### src/rtl/order_tx_if.sv
// Order-in / Avalon-ST-out bundle for order_tx; master is the transmitter side.
interface order_tx_if #(
    parameter int ORDER_WIDTH = 128,
    parameter int TX_WIDTH    = 32,
    parameter int FIFO_DEPTH  = 4
);
    localparam int LW = $clog2(FIFO_DEPTH) + 1;

    logic                   ord_valid;
    logic [ORDER_WIDTH-1:0] ord_data;
    logic                   tx_enable;
    logic                   tx_valid;
    logic                   tx_ready;
    logic [TX_WIDTH-1:0]    tx_data;
    logic                   tx_sop;
    logic                   tx_eop;
    logic [LW-1:0]          fifo_level;
    logic                   drop_pulse;
    logic [15:0]            drop_count;

    modport master (
        input  ord_valid, ord_data, tx_enable, tx_ready,
        output tx_valid, tx_data, tx_sop, tx_eop, fifo_level, drop_pulse, drop_count
    );

    modport slave (
        output ord_valid, ord_data, tx_enable, tx_ready,
        input  tx_valid, tx_data, tx_sop, tx_eop, fifo_level, drop_pulse, drop_count
    );
endinterface

### src/rtl/order_tx.sv
// Order FIFO plus serialiser onto an Avalon-ST source, MS word first, with gap after eop.
//   state  | meaning
//   S_IDLE | no packet in flight; start one when FIFO non-empty and tx_enable
//   S_SEND | tx_valid high, r_beat selects the word of the head order
//   S_GAP  | tx_valid low for IPG_CYCLES cycles after an eop beat
module order_tx #(
    parameter int ORDER_WIDTH = 128,
    parameter int TX_WIDTH    = 32,
    parameter int FIFO_DEPTH  = 4,
    parameter int IPG_CYCLES  = 1
) (
    input  logic       clk,
    input  logic       reset_n,
    order_tx_if.master bus
);
    localparam int NB = ORDER_WIDTH / TX_WIDTH;
    localparam int BW = (NB > 1) ? $clog2(NB) : 1;
    localparam int AW = $clog2(FIFO_DEPTH);
    localparam int LW = AW + 1;
    localparam int GW = (IPG_CYCLES > 1) ? $clog2(IPG_CYCLES) : 1;
    localparam logic [BW-1:0] LAST_BEAT = BW'(NB - 1);
    localparam logic [LW-1:0] DEPTH_L   = LW'(FIFO_DEPTH);

    typedef enum logic [1:0] {S_IDLE, S_SEND, S_GAP} state_t;

    state_t                 r_state, w_state_nxt;
    logic [BW-1:0]          r_beat, w_beat_nxt;
    logic [GW-1:0]          r_gap_cnt, w_gap_nxt;
    logic [ORDER_WIDTH-1:0] r_mem [FIFO_DEPTH];
    logic [AW-1:0]          r_wr_ptr, r_rd_ptr;
    logic [LW-1:0]          r_level, w_level_nxt;
    logic                   r_drop_pulse;
    logic [15:0]            r_drop_count;
    logic                   w_send, w_last, w_full, w_pop, w_push, w_drop;
    logic [ORDER_WIDTH-1:0] w_head;
    logic [TX_WIDTH-1:0]    w_tx_data;

    assign w_send      = (r_state == S_SEND);
    assign w_last      = (r_beat == LAST_BEAT);
    assign w_full      = (r_level == DEPTH_L);
    assign w_pop       = w_send & bus.tx_ready & w_last;
    // A pop on the same edge frees the slot, so a push into a full FIFO is still taken.
    assign w_push      = bus.ord_valid & (~w_full | w_pop);
    assign w_drop      = bus.ord_valid & w_full & ~w_pop;
    assign w_level_nxt = r_level + LW'(w_push) - LW'(w_pop);
    assign w_head      = r_mem[r_rd_ptr];

    always_ff @(posedge clk) begin
        if (w_push) begin
            r_mem[r_wr_ptr] <= bus.ord_data;
        end
    end

    always_ff @(posedge clk or negedge reset_n) begin
        if (!reset_n) begin
            r_wr_ptr     <= '0;
            r_rd_ptr     <= '0;
            r_level      <= '0;
            r_drop_pulse <= 1'b0;
            r_drop_count <= '0;
        end else begin
            if (w_push) r_wr_ptr <= r_wr_ptr + 1'b1;
            if (w_pop)  r_rd_ptr <= r_rd_ptr + 1'b1;
            r_level      <= w_level_nxt;
            r_drop_pulse <= w_drop;
            if (w_drop && r_drop_count != 16'hFFFF) begin
                r_drop_count <= r_drop_count + 16'd1;
            end
        end
    end

    always_ff @(posedge clk or negedge reset_n) begin
        if (!reset_n) begin
            r_state   <= S_IDLE;
            r_beat    <= '0;
            r_gap_cnt <= '0;
        end else begin
            r_state   <= w_state_nxt;
            r_beat    <= w_beat_nxt;
            r_gap_cnt <= w_gap_nxt;
        end
    end

    always_comb begin
        w_state_nxt = r_state;
        w_beat_nxt  = r_beat;
        w_gap_nxt   = r_gap_cnt;
        case (r_state)
            S_IDLE: begin
                if (r_level != '0 && bus.tx_enable) begin
                    w_state_nxt = S_SEND;
                    w_beat_nxt  = '0;
                end
            end
            S_SEND: begin
                if (bus.tx_ready) begin
                    if (w_last) begin
                        w_beat_nxt = '0;
                        if (IPG_CYCLES > 0) begin
                            w_state_nxt = S_GAP;
                            w_gap_nxt   = GW'(IPG_CYCLES - 1);
                        end else if (!(w_level_nxt != '0 && bus.tx_enable)) begin
                            w_state_nxt = S_IDLE;
                        end
                    end else begin
                        w_beat_nxt = r_beat + 1'b1;
                    end
                end
            end
            S_GAP: begin
                if (r_gap_cnt == '0) begin
                    w_state_nxt = S_IDLE;
                end else begin
                    w_gap_nxt = r_gap_cnt - 1'b1;
                end
            end
            default: w_state_nxt = S_IDLE;
        endcase
    end

    always_comb begin
        w_tx_data = '0;
        if (w_send) begin
            for (int i = 0; i < NB; i++) begin
                if (r_beat == BW'(i)) begin
                    w_tx_data = w_head[ORDER_WIDTH-1-i*TX_WIDTH -: TX_WIDTH];
                end
            end
        end
    end

    assign bus.tx_valid   = w_send;
    assign bus.tx_data    = w_tx_data;
    assign bus.tx_sop     = w_send & (r_beat == '0);
    assign bus.tx_eop     = w_send & w_last;
    assign bus.fifo_level = r_level;
    assign bus.drop_pulse = r_drop_pulse;
    assign bus.drop_count = r_drop_count;
endmodule

### src/flat_wrapper.sv
// flat-port wrapper written by rule: the top's interface ports become plain ports
module order_tx_flat 
#(
    parameter int ORDER_WIDTH = 128,
    parameter int TX_WIDTH    = 32,
    parameter int FIFO_DEPTH  = 4,
    parameter int IPG_CYCLES  = 1
)
  (clk, reset_n, bus_ord_valid, bus_ord_data, bus_tx_enable, bus_tx_ready, bus_tx_valid, bus_tx_data, bus_tx_sop, bus_tx_eop, bus_fifo_level, bus_drop_pulse, bus_drop_count);
  order_tx_if #(.ORDER_WIDTH(ORDER_WIDTH), .TX_WIDTH(TX_WIDTH), .FIFO_DEPTH(FIFO_DEPTH)) bus_i ();
  input  logic clk;
  input  logic reset_n;
  input wire logic [$bits(bus_i.ord_valid)-1:0] bus_ord_valid;
  input wire logic [$bits(bus_i.ord_data)-1:0] bus_ord_data;
  input wire logic [$bits(bus_i.tx_enable)-1:0] bus_tx_enable;
  input wire logic [$bits(bus_i.tx_ready)-1:0] bus_tx_ready;
  output wire logic [$bits(bus_i.tx_valid)-1:0] bus_tx_valid;
  output wire logic [$bits(bus_i.tx_data)-1:0] bus_tx_data;
  output wire logic [$bits(bus_i.tx_sop)-1:0] bus_tx_sop;
  output wire logic [$bits(bus_i.tx_eop)-1:0] bus_tx_eop;
  output wire logic [$bits(bus_i.fifo_level)-1:0] bus_fifo_level;
  output wire logic [$bits(bus_i.drop_pulse)-1:0] bus_drop_pulse;
  output wire logic [$bits(bus_i.drop_count)-1:0] bus_drop_count;
  assign bus_i.ord_valid = bus_ord_valid;
  assign bus_i.ord_data = bus_ord_data;
  assign bus_i.tx_enable = bus_tx_enable;
  assign bus_i.tx_ready = bus_tx_ready;
  assign bus_tx_valid = bus_i.tx_valid;
  assign bus_tx_data = bus_i.tx_data;
  assign bus_tx_sop = bus_i.tx_sop;
  assign bus_tx_eop = bus_i.tx_eop;
  assign bus_fifo_level = bus_i.fifo_level;
  assign bus_drop_pulse = bus_i.drop_pulse;
  assign bus_drop_count = bus_i.drop_count;
  order_tx #(.ORDER_WIDTH(ORDER_WIDTH), .TX_WIDTH(TX_WIDTH), .FIFO_DEPTH(FIFO_DEPTH), .IPG_CYCLES(IPG_CYCLES)) u_core (.clk(clk), .reset_n(reset_n), .bus(bus_i));
endmodule
### config.mk
export PLATFORM = ihp-sg13g2
export DESIGN_NAME = order_tx_flat
export DESIGN_NICKNAME = d
export VERILOG_FILES = /design/src/rtl/order_tx_if.sv /design/src/rtl/order_tx.sv /design/src/flat_wrapper.sv
export SDC_FILE = /design/constraint.sdc
export NUM_CORES = 1
export LEC_CHECK = 0
export BUFFER_PORTS_ARGS = -buffer_cell sg13g2_buf_4
export CORE_UTILIZATION = 24
export CTS_BUF_LIST = sg13g2_buf_4
export DETAILED_ROUTE_END_ITERATION = 10
export GPL_TIMING_DRIVEN = 0
export PLACE_DENSITY_LB_ADDON = 0.12
export SLEW_MARGIN = 10
export SYNTH_ARGS = -nofsm -noshare
export SYNTH_HDL_FRONTEND = slang
export SYNTH_SLANG_ARGS = --single-unit
### constraint.sdc
create_clock -name clk -period 2.42 [get_ports clk]
set_clock_uncertainty 0.2 [all_clocks]
set_input_delay 0.726 -clock clk [delete_from_list [all_inputs] [get_ports clk]]
set_output_delay 0.726 -clock clk [all_outputs]
set_load 0.01 [all_outputs]
==> results of run 1 <==
where the power goes:
part / internal (mW) / switching (mW)
sequential: 18.1 / 1.47
combinational: 10.0 / 7.30
clock: 2.05 / 2.45
critical path: cells and delay by family, from the launching register on:
kind                   cells  cell delay [ps]
muxes                      1              220
DFF                        1              230
buffers and inverters      9              660
and+or+nand+nor            1              140
AOI/OAI and AO/OA          1              290
layout by cell type, fill, tap and decap left out, types with 3 or more instances in the layout:
cell | netlist | final
dfrbpq_1 | 540 | 536
mux2_1 | 515 | 515
tiehi | 1 | 512
buf_4 | 2 | 320
o21ai_1 | 233 | 233
nand2b_1 | 195 | 195
buf_8 | 19 | 105
buf_1 | 80 | 94
buf_16 | 44 | 94
inv_1 | 13 | 67
a22oi_1 | 66 | 66
buf_2 | 17 | 40
nand3_1 | 37 | 37
nand2_2 | 2 | 32
mux4_1 | 32 | 32
a221oi_1 | 32 | 32
inv_2 | 0 | 18
nor2_1 | 17 | 14
nand2_1 | 40 | 10
a21oi_1 | 10 | 9
xnor2_1 | 9 | 9
nor3_1 | 9 | 9
and2_1 | 7 | 5
nor2_2 | 1 | 4
xor2_1 | 4 | 4
nand4_1 | 4 | 4
dfrbpq_2 | 0 | 4
nand3b_1 | 3 | 3
flip-flops by register name, indices dropped and copies added, names as in the netlist:
name                   cells
u_core.r_beat              2
u_core.bus.drop_pulse      1
u_core.r_mem             512
u_core.r_wr_ptr            2
u_core.r_rd_ptr            2
u_core.r_state             2
u_core.bus.drop_count     16
u_core.bus.fifo_level      3
per-layer routing:
layer / GRT usage (%) / vias to the layer above
Metal3: 12.7 / 183
Metal5: 0 / -
Metal1: - / 9061
Metal2: 17.4 / 8160
Metal4: 0.0711 / 6
kinds of logic (layout without fill, tap and decap cells):
| family | Yosys count | in the layout | synth area share (%) |
|---|---|---|---|
| mux | 547 | 547 | 22.6 |
| flops | 540 | 540 | 56.5 |
| compound gates | 342 | 342 | 7.26 |
| simple gates | 326 | 326 | 6.25 |
| buf+inv | 177 | 740 | 7.05 |
| xor+xnor | 13 | 13 | 0.403 |
| other cells | 1 | 512 | 0.0155 |
worst max-delay path by stage:
stage	startpoint	endpoint	slack, ps	depth (start not counted)
CTS	u_core.r_rd_ptr[1]	bus_tx_data[20]	-760	11
floorplan	u_core.r_rd_ptr[0]	bus_tx_data[10]	310	5
detailed placement	u_core.r_rd_ptr[1]	bus_tx_data[12]	-1280	11
finish	u_core.r_rd_ptr[1]	bus_tx_data[8]	-620	12
global route	u_core.r_rd_ptr[1]	bus_tx_data[12]	-880	11
global placement	u_core.r_rd_ptr[0]	bus_tx_data[12]	-650	6
area by class of cell:
cell class	count	share of cell area, %
clock inverters	72	0.704
multi-input cells	1228	28.5
plain buffers	154	6.88
repair buffers	370	10.6
clock buffers	129	3.10
tie cells	512	6.16
flip-flops and latches	540	43.9
inverters	15	0.153
metrics by stage:
| stage | setup WS (ps) | cells | TNS [ps] | utilization, % |
|---|---|---|---|---|
| 3_5_place_dp | -1280 | 2776 | -159230 | 28.0 |
| 5_1_grt | -875 | 3020 | -25560 | 31.2 |
| 4_1_cts | -764 | 3006 | -20800 | 30.9 |
| 6_report | -622 | 3020 | -15920 | 31.2 |
| 2_1_floorplan | 314 | 2457 | 0 | - |
| 3_3_place_gp | -647 | 2642 | -16190 | 27.5 |
what timing repair did:
action                                  in CTS  in global routing
pin swaps                                   75                 68
gates resized for setup                    445                 46
gates cloned                                 0                  0
setup buffers                               36                 15
endpoints found under the setup margin      98                 78
hold endpoints to repair                     0                  0
==> impl_results.md, run 1 <==
* Outcome: complete, but fails checks
* Failing checks: fanout limit, setup timing
* Worst stage delay on the critical path at 290 ps
* Worst min path class: flip-flop to flip-flop
* CP max-delay cell: o21ai_1
* Most used cell, CP: buf_16
* First-pass GRT wire length at 181000 um
* Ports at 188
* Synthesized netlist cell count at 1946
* #FFs+latches synth at 540
* Top_reg_cell synth: dfrbpq_1
* Count of different cell masters after synthesis at 36
* Fmax at 329 MHz
* Hold_sp: u_core.r_state[1]
* Crit-path max FO at 8
* Worst Hold Path Cells at 1
* Die area at 227000 sq um
* Reg clk slew, reported paths at 50 ps
* Period utilization at 126%
* Total gr overflow at 0
* Power, Total at 41.4 mW
* TritonCTS clock tree: done
* Synth warnings at 1
* Initial drt markers at 789
* Fraction of layout instances using a drive strength above 1 at 20.8%
* Worst setup EP type: output pin
* Largest net degree at the start of global routing at 17
* R2R cell count at 13
* Hold Path End: u_core.r_state[0]
* Area growth from synthesis to layout at 28.8%
* Initial antenna violation count at 1
* Worst setup margin at -622 ps
* Initial Util at 24.2%
* Final net count at 3078
* Slew HR at 81.5%
* Remaining DRCs at 0
* Most frequent cell after synthesis: dfrbpq_1
* WP data required at 1490 ps
* GRT Total Usage at 7.45%
* Synthesized area at 46800 sq um
* Area contributors post-synth: dfrbpq_1 56%, mux2_1 20%, o21ai_1 4.5%
* Post-layout min period at 3040 ps
* Setup crit start kind: flip-flop
* Worst r2r dst: u_core.r_mem[2][118]
* Via count of the first global-routing pass at 19225
* Maximum vdd drop at 10.4 mV
* Chip Width at 477 um
* Longest Clk Path Bufs at 3
* Final Cell Area at 60300 sq um
* Metal4 Wirelength at 1500 um
* H-tree levels at 4
* Placer Congestion at 0.486
* Least-Margin Pin Slew at 463 ps
* Register area share after synthesis at 56.5%
* Root Buffer: buf_4
* Fin. Hold Viols at 0
* DRT antenna net count at 0
* TritonCTS Buffers at 124
* Drt pass-1 iters at 6
* Core area at 193000 sq um
* Worst r2r src: u_core.r_state[1]
* Most frequent cells after synthesis: 540 x dfrbpq_1, 515 x mux2_1, 233 x o21ai_1
* Post-synthesis area per instance at 24.1 sq um
* # clock sinks at 540
* Clock network latency to the later pin of the worst-skew pair at 570 ps
* DR WL Metal3 at 61700 um
* Synth top area share at 56.5%
* Crit Path Category: flip-flop to output pin
* Final WL at 132000 um
* Critical path, cell by cell: buf_16 > buf_16 > buf_16 > buf_8 > buf_16 > buf_16 > buf_16 > buf_16 > mux4_1 > o21ai_1 > nand2_2 > buf_8
* Via Count at 17410
* Tap cells at 0
* Fillers at 12454
* MaxCap Viol Count at 0
* FF/Latch Area at 26500 sq um
* Area of the multi-input gates at 17200 sq um
* Worst EP arrival at 2120 ps
* Placement Cell Area at 54200 sq um
* # setup viols final at 33
* Leakage at 8780 nW
* Number of antenna cells inserted at 0
* Min Hold Slack at 63.7 ps
* Routed length per placed instance at 43.7 um
* Yosys top cell by area: dfrbpq_1
* Uppermost layer routed: Metal5
* R2r setup slk at 170 ps
* Dpl hpwl at 103000 um
* RSZ-0062 raised after global routing: yes
* CTS Hold Bufs at 0
* Buffers added on ports at 185
* Power Density at 686 nW/um^2
* Slew Limit Fails at 0
* Wire length on Metal2 at 68600 um
* Die H at 477 um
* # rows at 116
* Via density at 5.76
* Pins over their fanout limit at 1
(Power assumes the default switching activity.)
==> run 2, diff against run 1 <==
CAP_MARGIN = 25   (was default)
GPL_TIMING_DRIVEN = default   (was 0)
MAX_ROUTING_LAYER = Metal4   (was default)
==> run 2 against run 1 <==
  * The run still ends with fanout limit, setup timing unresolved
  * Clock power up 0.9%
  * Die area stayed put
  * Worst hold slack better by 48 ps
  * Via count fell by 2.9%
  * Sequential cell count unchanged
  * Worst setup slack better by 310 ps
  * Sequential share of layout area up 0.45 points
  * Final area is 1.0% lower
  * Power decreased by 3.2%
  * Critical endpoint is now bus_tx_data[26]
==> impl_results.md, run 2 (same netlist as run 1, synthesis figures left out) <==
* Outcome: complete, but fails checks
* Failing checks: fanout limit, setup timing
* Crit Path Category: flip-flop to output pin
* Leading cell type in the layout, fill and taps excluded: dfrbpq_1
* Largest net degree at the start of global routing at 17 (unchanged)
* Period utilization at 113% (-13 points)
* Final Cell Area at 59700 sq um (-1.0%)
* Remaining DRCs at 0 (unchanged)
* Post-place setup slack at -30.0 ps (+1250 ps)
* Fin. Hold Viols at 0 (unchanged)
* GRT Total Usage at 8.48% (+1.0 points)
* Worst Hold Path Cells at 1 (unchanged)
* Power, Total at 40.1 mW (-3.2%)
* Worst r2r dst: u_core.r_mem[2][56]
* Fmax at 366 MHz (+11%)
* Fillers at 12508 (+0.43%)
* Fraction of layout instances using a drive strength above 1 at 21.8% (+1.0 points)
* DR WL Metal3 at 54800 um (-11%)
* Worst EP arrival at 1800 ps (-320 ps)
* DRT antenna net count at 0 (unchanged)
* Initial antenna violation count at 1 (unchanged)
* Clock share of power at 11.3% (+0.4 points)
* Initial Util at 24.2% (unchanged)
* Slew Limit Fails at 0 (unchanged)
* # clock sinks at 540 (unchanged)
* Sw Share at 25.0% (-2.1 points)
* Die area at 227000 sq um (unchanged)
* RSZ-0062 raised after global routing: yes
* Area growth from synthesis to layout at 27.5%
* Clock network latency to the later pin of the worst-skew pair at 560 ps (about the same)
* Hold Path End: u_core.bus.drop_count[7]
* # rows at 116 (unchanged)
* Commonest cells after routing, fill and taps aside: 535 x dfrbpq_1, 515 x mux2_1, 512 x tiehi
* Worst min path class: flip-flop to flip-flop
* Reg clk slew, reported paths at 50 ps (about the same)
* Buffers added on ports at 187 (+1.1%)
* Via density at 5.59 (-3.0%)
* CTS Hold Bufs at 0 (unchanged)
* P_sw at 10.0 mW (-11%)
* Hold_sp: u_core.bus.drop_count[7]
* Worst setup margin at -309 ps (+313 ps)
* First-pass GRT wire length at 157000 um (-13%)
* Core area at 193000 sq um (unchanged)
* Drt pass-1 iters at 6 (unchanged)
* TritonCTS Buffers at 129 (+4.0%)
* Largest register FFs at 512 (unchanged)
* MaxCap Viol Count at 0 (unchanged)
* Combinational group share of total power at 39.7% (-2.1 points)
* Ports at 188 (unchanged)
* Tap cells at 0 (unchanged)
* Crit-path max FO at 7 (-1)
* Least-Margin Pin Slew at 357 ps (-106 ps)
* Final net count at 3092 (+0.45%)
* Placer Congestion at 0.599 (+23%)
* Pins over their fanout limit at 1 (unchanged)
* Initial drt markers at 460 (-42%)
* Min Hold Slack at 112 ps (+48.4 ps)
* Die H at 477 um (unchanged)
* # setup viols final at 33 (unchanged)
* Final WL at 108000 um (-18%)
* Flop pwr share at 49.0% (+1.7 points)
* R2r setup slk at 470 ps (+300 ps)
* Setup crit start kind: flip-flop
* Wire length on Metal2 at 53400 um (-22%)
* Leakage at 8790 nW (+0.18%)
* Dpl hpwl at 81200 um (-22%)
* Via Count at 16905 (-2.9%)
* R2R cell count at 10 (-3)
* Metal4 Wirelength at 327 um (-78%)
* TritonCTS clock tree: done
* Post-layout min period at 2730 ps (-313 ps)
* Internal at 30.0 mW (-0.43%)
* Routed length per placed instance at 35.9 um (-18%)
* H-tree levels at 4 (unchanged)
* Total gr overflow at 0 (unchanged)
* Chip Width at 477 um (unchanged)
* Root Buffer: buf_4
* Maximum vdd drop at 14.1 mV (+35%)
* Longest Clk Path Bufs at 3 (unchanged)
* Slew HR at 85.8% (+4.2 points)
* Via count of the first global-routing pass at 19366 (+0.73%)
* Largest register by flop count: u_core.r_mem
* Worst setup EP type: output pin
* Worst r2r src: u_core.r_beat[0]
* Power Density at 671 nW/um^2 (-2.2%)
* Placement Cell Area at 53800 sq um (-0.83%)
* WP data required at 1490 ps (about the same)
-- run 2: changes by cell type in the layout (fill, tap and decap cells not counted), sizes merged --
cell,delta
antennanp,+1
buf,+9
inv,-6
-- run 2: repair_timing --
item,4_1_cts,5_1_grt
resized for setup,231,153
endpoints found under the setup margin,34,34
pin swaps,64,78
setup buffers,36,38
-- run 2: worst max path at each step --
stage | slack (ps) | to | from
finish | -310 | bus_tx_data[26] | u_core.r_rd_ptr[1]
global route | -650 | bus_tx_data[24] | u_core.r_rd_ptr[1]
CTS | -510 | bus_tx_data[17] | u_core.r_state[1]
detailed placement | -30 | bus_tx_data[25] | u_core.r_beat[0]
global placement | -50 | bus_tx_data[25] | u_core.r_beat[0]
floorplan | 310 | bus_tx_data[10] | u_core.r_rd_ptr[0]
-- run 2: cell type report --
class,instances,area [sq um],share of cell area [%]
inverter,15,94.3,0.158
clock buffer,129,1870,3.13
antenna,1,5.44,0.00911
timing repair buffer,533,9940,16.6
sequential,540,26500,44.3
clock inverter,66,426,0.714
tie,512,3720,6.22
multi-input combinational,1228,17200,28.8
-- run 2: power by group through the flow --
stage | clock, mW | sequential, mW | combinational (mW)
after floorplan | 0 | 19.2 | 8.95
after global placement | 0 | 19.8 | 12.9
after detailed placement | 0 | 19.8 | 12.9
after CTS | 4.66 | 19.7 | 14.7
after global routing | 5.10 | 20.0 | 17.3
final | 4.55 | 19.6 | 15.9
-- run 2: critical path: stages, from the launching register on --
cell	delay, ps
dfrbpq_2	240
buf_16	110
buf_16	80
buf_16	70
buf_8	80
buf_2	100
nand2b_1	50
o21ai_1	50
a221oi_1	210
o21ai_1	100
nand2_2	70
buf_8	80
-- run 2: layer usage --
metal	up-vias	GRT usage (%)	part of all wire, %
Metal5	-	-	0
Metal4	0	0	0.30
Metal3	59	11.4	51
Metal2	7776	13.3	49
Metal1	9070	-	-
-- run 2: through the flow --
| step | setup TNS [ps] | utilization [%] | std cells |
|---|---|---|---|
| global route | -17840 | 30.9 | 3024 |
| floorplan | 0 | - | 2457 |
| finish | -8230 | 30.9 | 3024 |
| global placement | -53.7 | 27.8 | 2771 |
| CTS | -13610 | 29.9 | 2995 |
| detailed placement | -30.3 | 27.8 | 2771 |
==> run 3, diff against run 2 <==
ABC_AREA = 1   (was default)
MAX_ROUTING_LAYER = default   (was Metal4)
==> run 3 against run 2 <==
  * The flow still finishes with violations (fanout limit, setup timing)
  * Worst hold slack lost 23 ps
  * First-iteration DRC count grew 68%
  * Worst setup slack gained 6.7 ps
  * Clock-buffer cell count is the same
  * Sequential power shrank 4%
  * Register-to-register slack lost 160 ps
  * Largest power group unchanged
  * Highest routed layer unchanged
==> impl_results.md, run 3 <==
* GRT Total Usage at 6.68% (-1.8 points)
* Post-layout min period at 2720 ps (-6.70 ps)
* Combinational group share of total power at 38.5% (-1.2 points)
* Post-place setup slack at -105 ps (-74.7 ps)
* TritonCTS Buffers at 125 (-3.1%)
* Root Buffer: buf_4
* Power, Total at 37.9 mW (-5.5%)
* Worst min path class: flip-flop to flip-flop
* Yosys top cell by area: dfrbpq_1
* MaxCap Viol Count at 0 (unchanged)
* Layout Cells excl Fill at 4159 (+38%)
* Buffers added on ports at 187 (unchanged)
* Chip Width at 478 um (+0.22%)
* Crit path buf inv count at 7 (+1)
* Synth top area share at 56.2% (-0.26 points)
* Register area share after synthesis at 56.2% (-0.26 points)
* CTS Hold Bufs at 0 (unchanged)
* Commonest cells after routing, fill and taps aside: 672 x o21ai_1, 544 x nand2_1, 537 x dfrbpq_1
* Sw Share at 29.9% (+4.8 points)
* Remaining DRCs at 0 (unchanged)
* Wire length on Metal2 at 62300 um (+17%)
* Die area at 228000 sq um (+0.43%)
* Worst stage delay on the critical path at 210 ps (-30 ps)
* #FFs+latches synth at 540 (unchanged)
* Flop pwr share at 49.6% (+0.6 points)
* Largest register FFs at 512 (unchanged)
* TritonCTS clock tree: done
* # setup viols final at 32 (-3.0%)
* Pins over their fanout limit at 1 (unchanged)
* Longest Clk Path Bufs at 3 (unchanged)
* Tap cells at 0 (unchanged)
* CP max-delay cell: dfrbpq_2
* H-tree levels at 4 (unchanged)
* Crit Path Category: flip-flop to output pin
* Initial drt markers at 772 (+68%)
* Maximum vdd drop at 20.8 mV (+47%)
* Clock network latency to the later pin of the worst-skew pair at 560 ps (about the same)
* # rows at 116 (unchanged)
* Critical path, cell by cell: inv_4 > buf_16 > buf_4 > buf_8 > buf_8 > o21ai_1 > a21oi_2 > buf_2 > nor4_2 > nor2_1 > buf_4
* Number of antenna cells inserted at 0 (-1)
* Most frequent cell after synthesis: o21ai_1
* Placed insts at 3955 (+43%)
* DR WL Metal3 at 55300 um (+0.97%)
* Via Count at 21901 (+30%)
* Die H at 478 um (+0.22%)
* Drt pass-1 iters at 6 (unchanged)
* Area contributors post-synth: dfrbpq_1 56%, o21ai_1 13%, nand2_1 8.5%
* Area growth from synthesis to layout at 29.6%
* Dpl hpwl at 91900 um (+13%)
* Failing checks: fanout limit, setup timing
* Fraction of layout instances using a drive strength above 1 at 17.8% (-4.0 points)
* Outcome: complete, but fails checks
* Count of different cell masters after synthesis at 27 (-25%)
* DRT antenna net count at 0 (unchanged)
* Worst EP arrival at 1800 ps (about the same)
* Worst setup margin at -302 ps (+6.70 ps)
* P_sw at 11.3 mW (+13%)
* Via count of the first global-routing pass at 23316 (+20%)
* Ports at 188 (unchanged)
* Internal at 26.6 mW (-12%)
* Initial antenna violation count at 0 (-1)
* Most frequent cells after synthesis: 672 x o21ai_1, 553 x nand2_1, 540 x dfrbpq_1
* Core area at 194000 sq um (+0.22%)
* Placement Cell Area at 56200 sq um (+4.5%)
* Period utilization at 112% (-0.28 points)
* # clock sinks at 540 (unchanged)
* Reg clk slew, reported paths at 50 ps (about the same)
* Setup crit start kind: flip-flop
* Routed length per placed instance at 28.5 um (-21%)
* Crit-path max FO at 8 (+1)
* First-pass GRT wire length at 174000 um (+11%)
* Leading cell type in the layout, fill and taps excluded: o21ai_1
* Top_reg_cell synth: dfrbpq_1
* Largest register by flop count: u_core.r_mem
* Min Hold Slack at 88.6 ps (-23.5 ps)
* Worst setup EP type: output pin
* Final WL at 118000 um (+9.2%)
* Metal4 Wirelength at 817 um (+150%)
* Synthesized netlist cell count at 3021 (+55%)
* Slew HR at 85.2% (-0.56 points)
* Clock share of power at 11.9% (+0.6 points)
* RSZ-0062 raised after global routing: yes
* WP data required at 1490 ps (about the same)
* Via density at 5.27 (-5.8%)
* Synthesized area at 47100 sq um (+0.46%)
* Fmax at 367 MHz (+0.25%)
* Power Density at 621 nW/um^2 (-7.5%)
* Fin. Hold Viols at 0 (unchanged)
* Slew Limit Fails at 0 (unchanged)
* Initial Util at 24.3% (+0.060 points)
* CP delay by family, top: buffers and inverters
* Final net count at 4223 (+37%)
* Least-Margin Pin Slew at 371 ps (+14.1 ps)
* Leakage at 8580 nW (-2.5%)
* Placer Congestion at 0.482 (-20%)
* Final Cell Area at 61000 sq um (+2.1%)
* Largest net degree at the start of global routing at 17 (unchanged)
* Post-synthesis area per instance at 15.6 sq um (-35%)
* Total gr overflow at 0 (unchanged)
* Synth warnings at 1 (unchanged)
[run 3: cell types whose count changed after synthesis, sizes merged, moves of 68 or more]
cell   delta
nand3    +86
a21oi   +226
inv     +267
o21ai   +439
mux2    -510
buf      +68
nand2   +534
[run 3: worst paths after layout]
check | cells after the start | end | from | slack [ps]
min in group asynchronous | 1 | u_core.bus.drop_count[15] | reset_n | 180
setup reg to reg | 15 | u_core.r_mem[2][79] | u_core.r_beat[0] | 310
hold / removal | 2 | u_core.r_mem[2][126] | u_core.r_mem[2][126] | 90
max in group asynchronous | 2 | u_core.r_wr_ptr[1] | reset_n | 1470
setup / recovery | 11 | bus_tx_data[8] | u_core.r_rd_ptr[0] | -300
hold reg to reg | 2 | u_core.r_mem[2][126] | u_core.r_mem[2][126] | 90
[run 3: repair_timing]
item	CTS	global route
pin swaps	53	91
setup buffers	9	17
endpoints found under the setup margin	37	56
gates resized for setup	190	168
[run 3: cells by family after synthesis]
kind of cell / Yosys count / share of synthesized area (%)
other: 1 / 0.0154
XOR/XNOR: 17 / 0.524
AO/OA/AOI/OAI: 935 / 18.1
AND/OR/NAND/NOR: 1011 / 17.4
buffers and inverters: 512 / 7.58
multiplexers: 5 / 0.193
flip-flops: 540 / 56.2
[run 3: power groups by stage]
stage | logic (mW) | registers, mW | clock network, mW
final | 14.6 | 18.8 | 4.51
after global routing | 16.3 | 19.1 | 5.06
after CTS | 13.7 | 18.8 | 4.65
after floorplan | 7.13 | 18.5 | 0
after detailed placement | 12.7 | 19.0 | 0
after global placement | 12.7 | 19.0 | 0
[run 3: area by class of cell]
class                      count  area [sq um]
fill                       13112        133000
sequential                   540         26500
multi-input combinational   1968         17800
timing repair buffer         661          9230
tie                          512          3720
clock buffer                 129          1870
inverter                     282          1550
clock inverter                67           406
[run 3: per-layer routing]
metal / part of all wire [%] / track usage, % / vias up
Metal2: 53 / 15.4 / 9745
Metal4: 0.69 / 0 / 0
Metal1: - / - / 12045
Metal3: 47 / 11.6 / 111
Metal5: 0 / 0 / -
[run 3: stage by stage]
stage | utilization [%] | setup TNS, ps
2_1_floorplan | - | 0
3_3_place_gp | 29.0 | -79.3
3_5_place_dp | 29.0 | -548
5_1_grt | 31.5 | -16160
4_1_cts | 30.7 | -12180
6_report | 31.5 | -7460
[run 3: tightest hold or removal path, cell delays in order, from the launching register on]
cell and delay (ps):
dfrbpq_1 180, nand2_1 40, o21ai_1 40
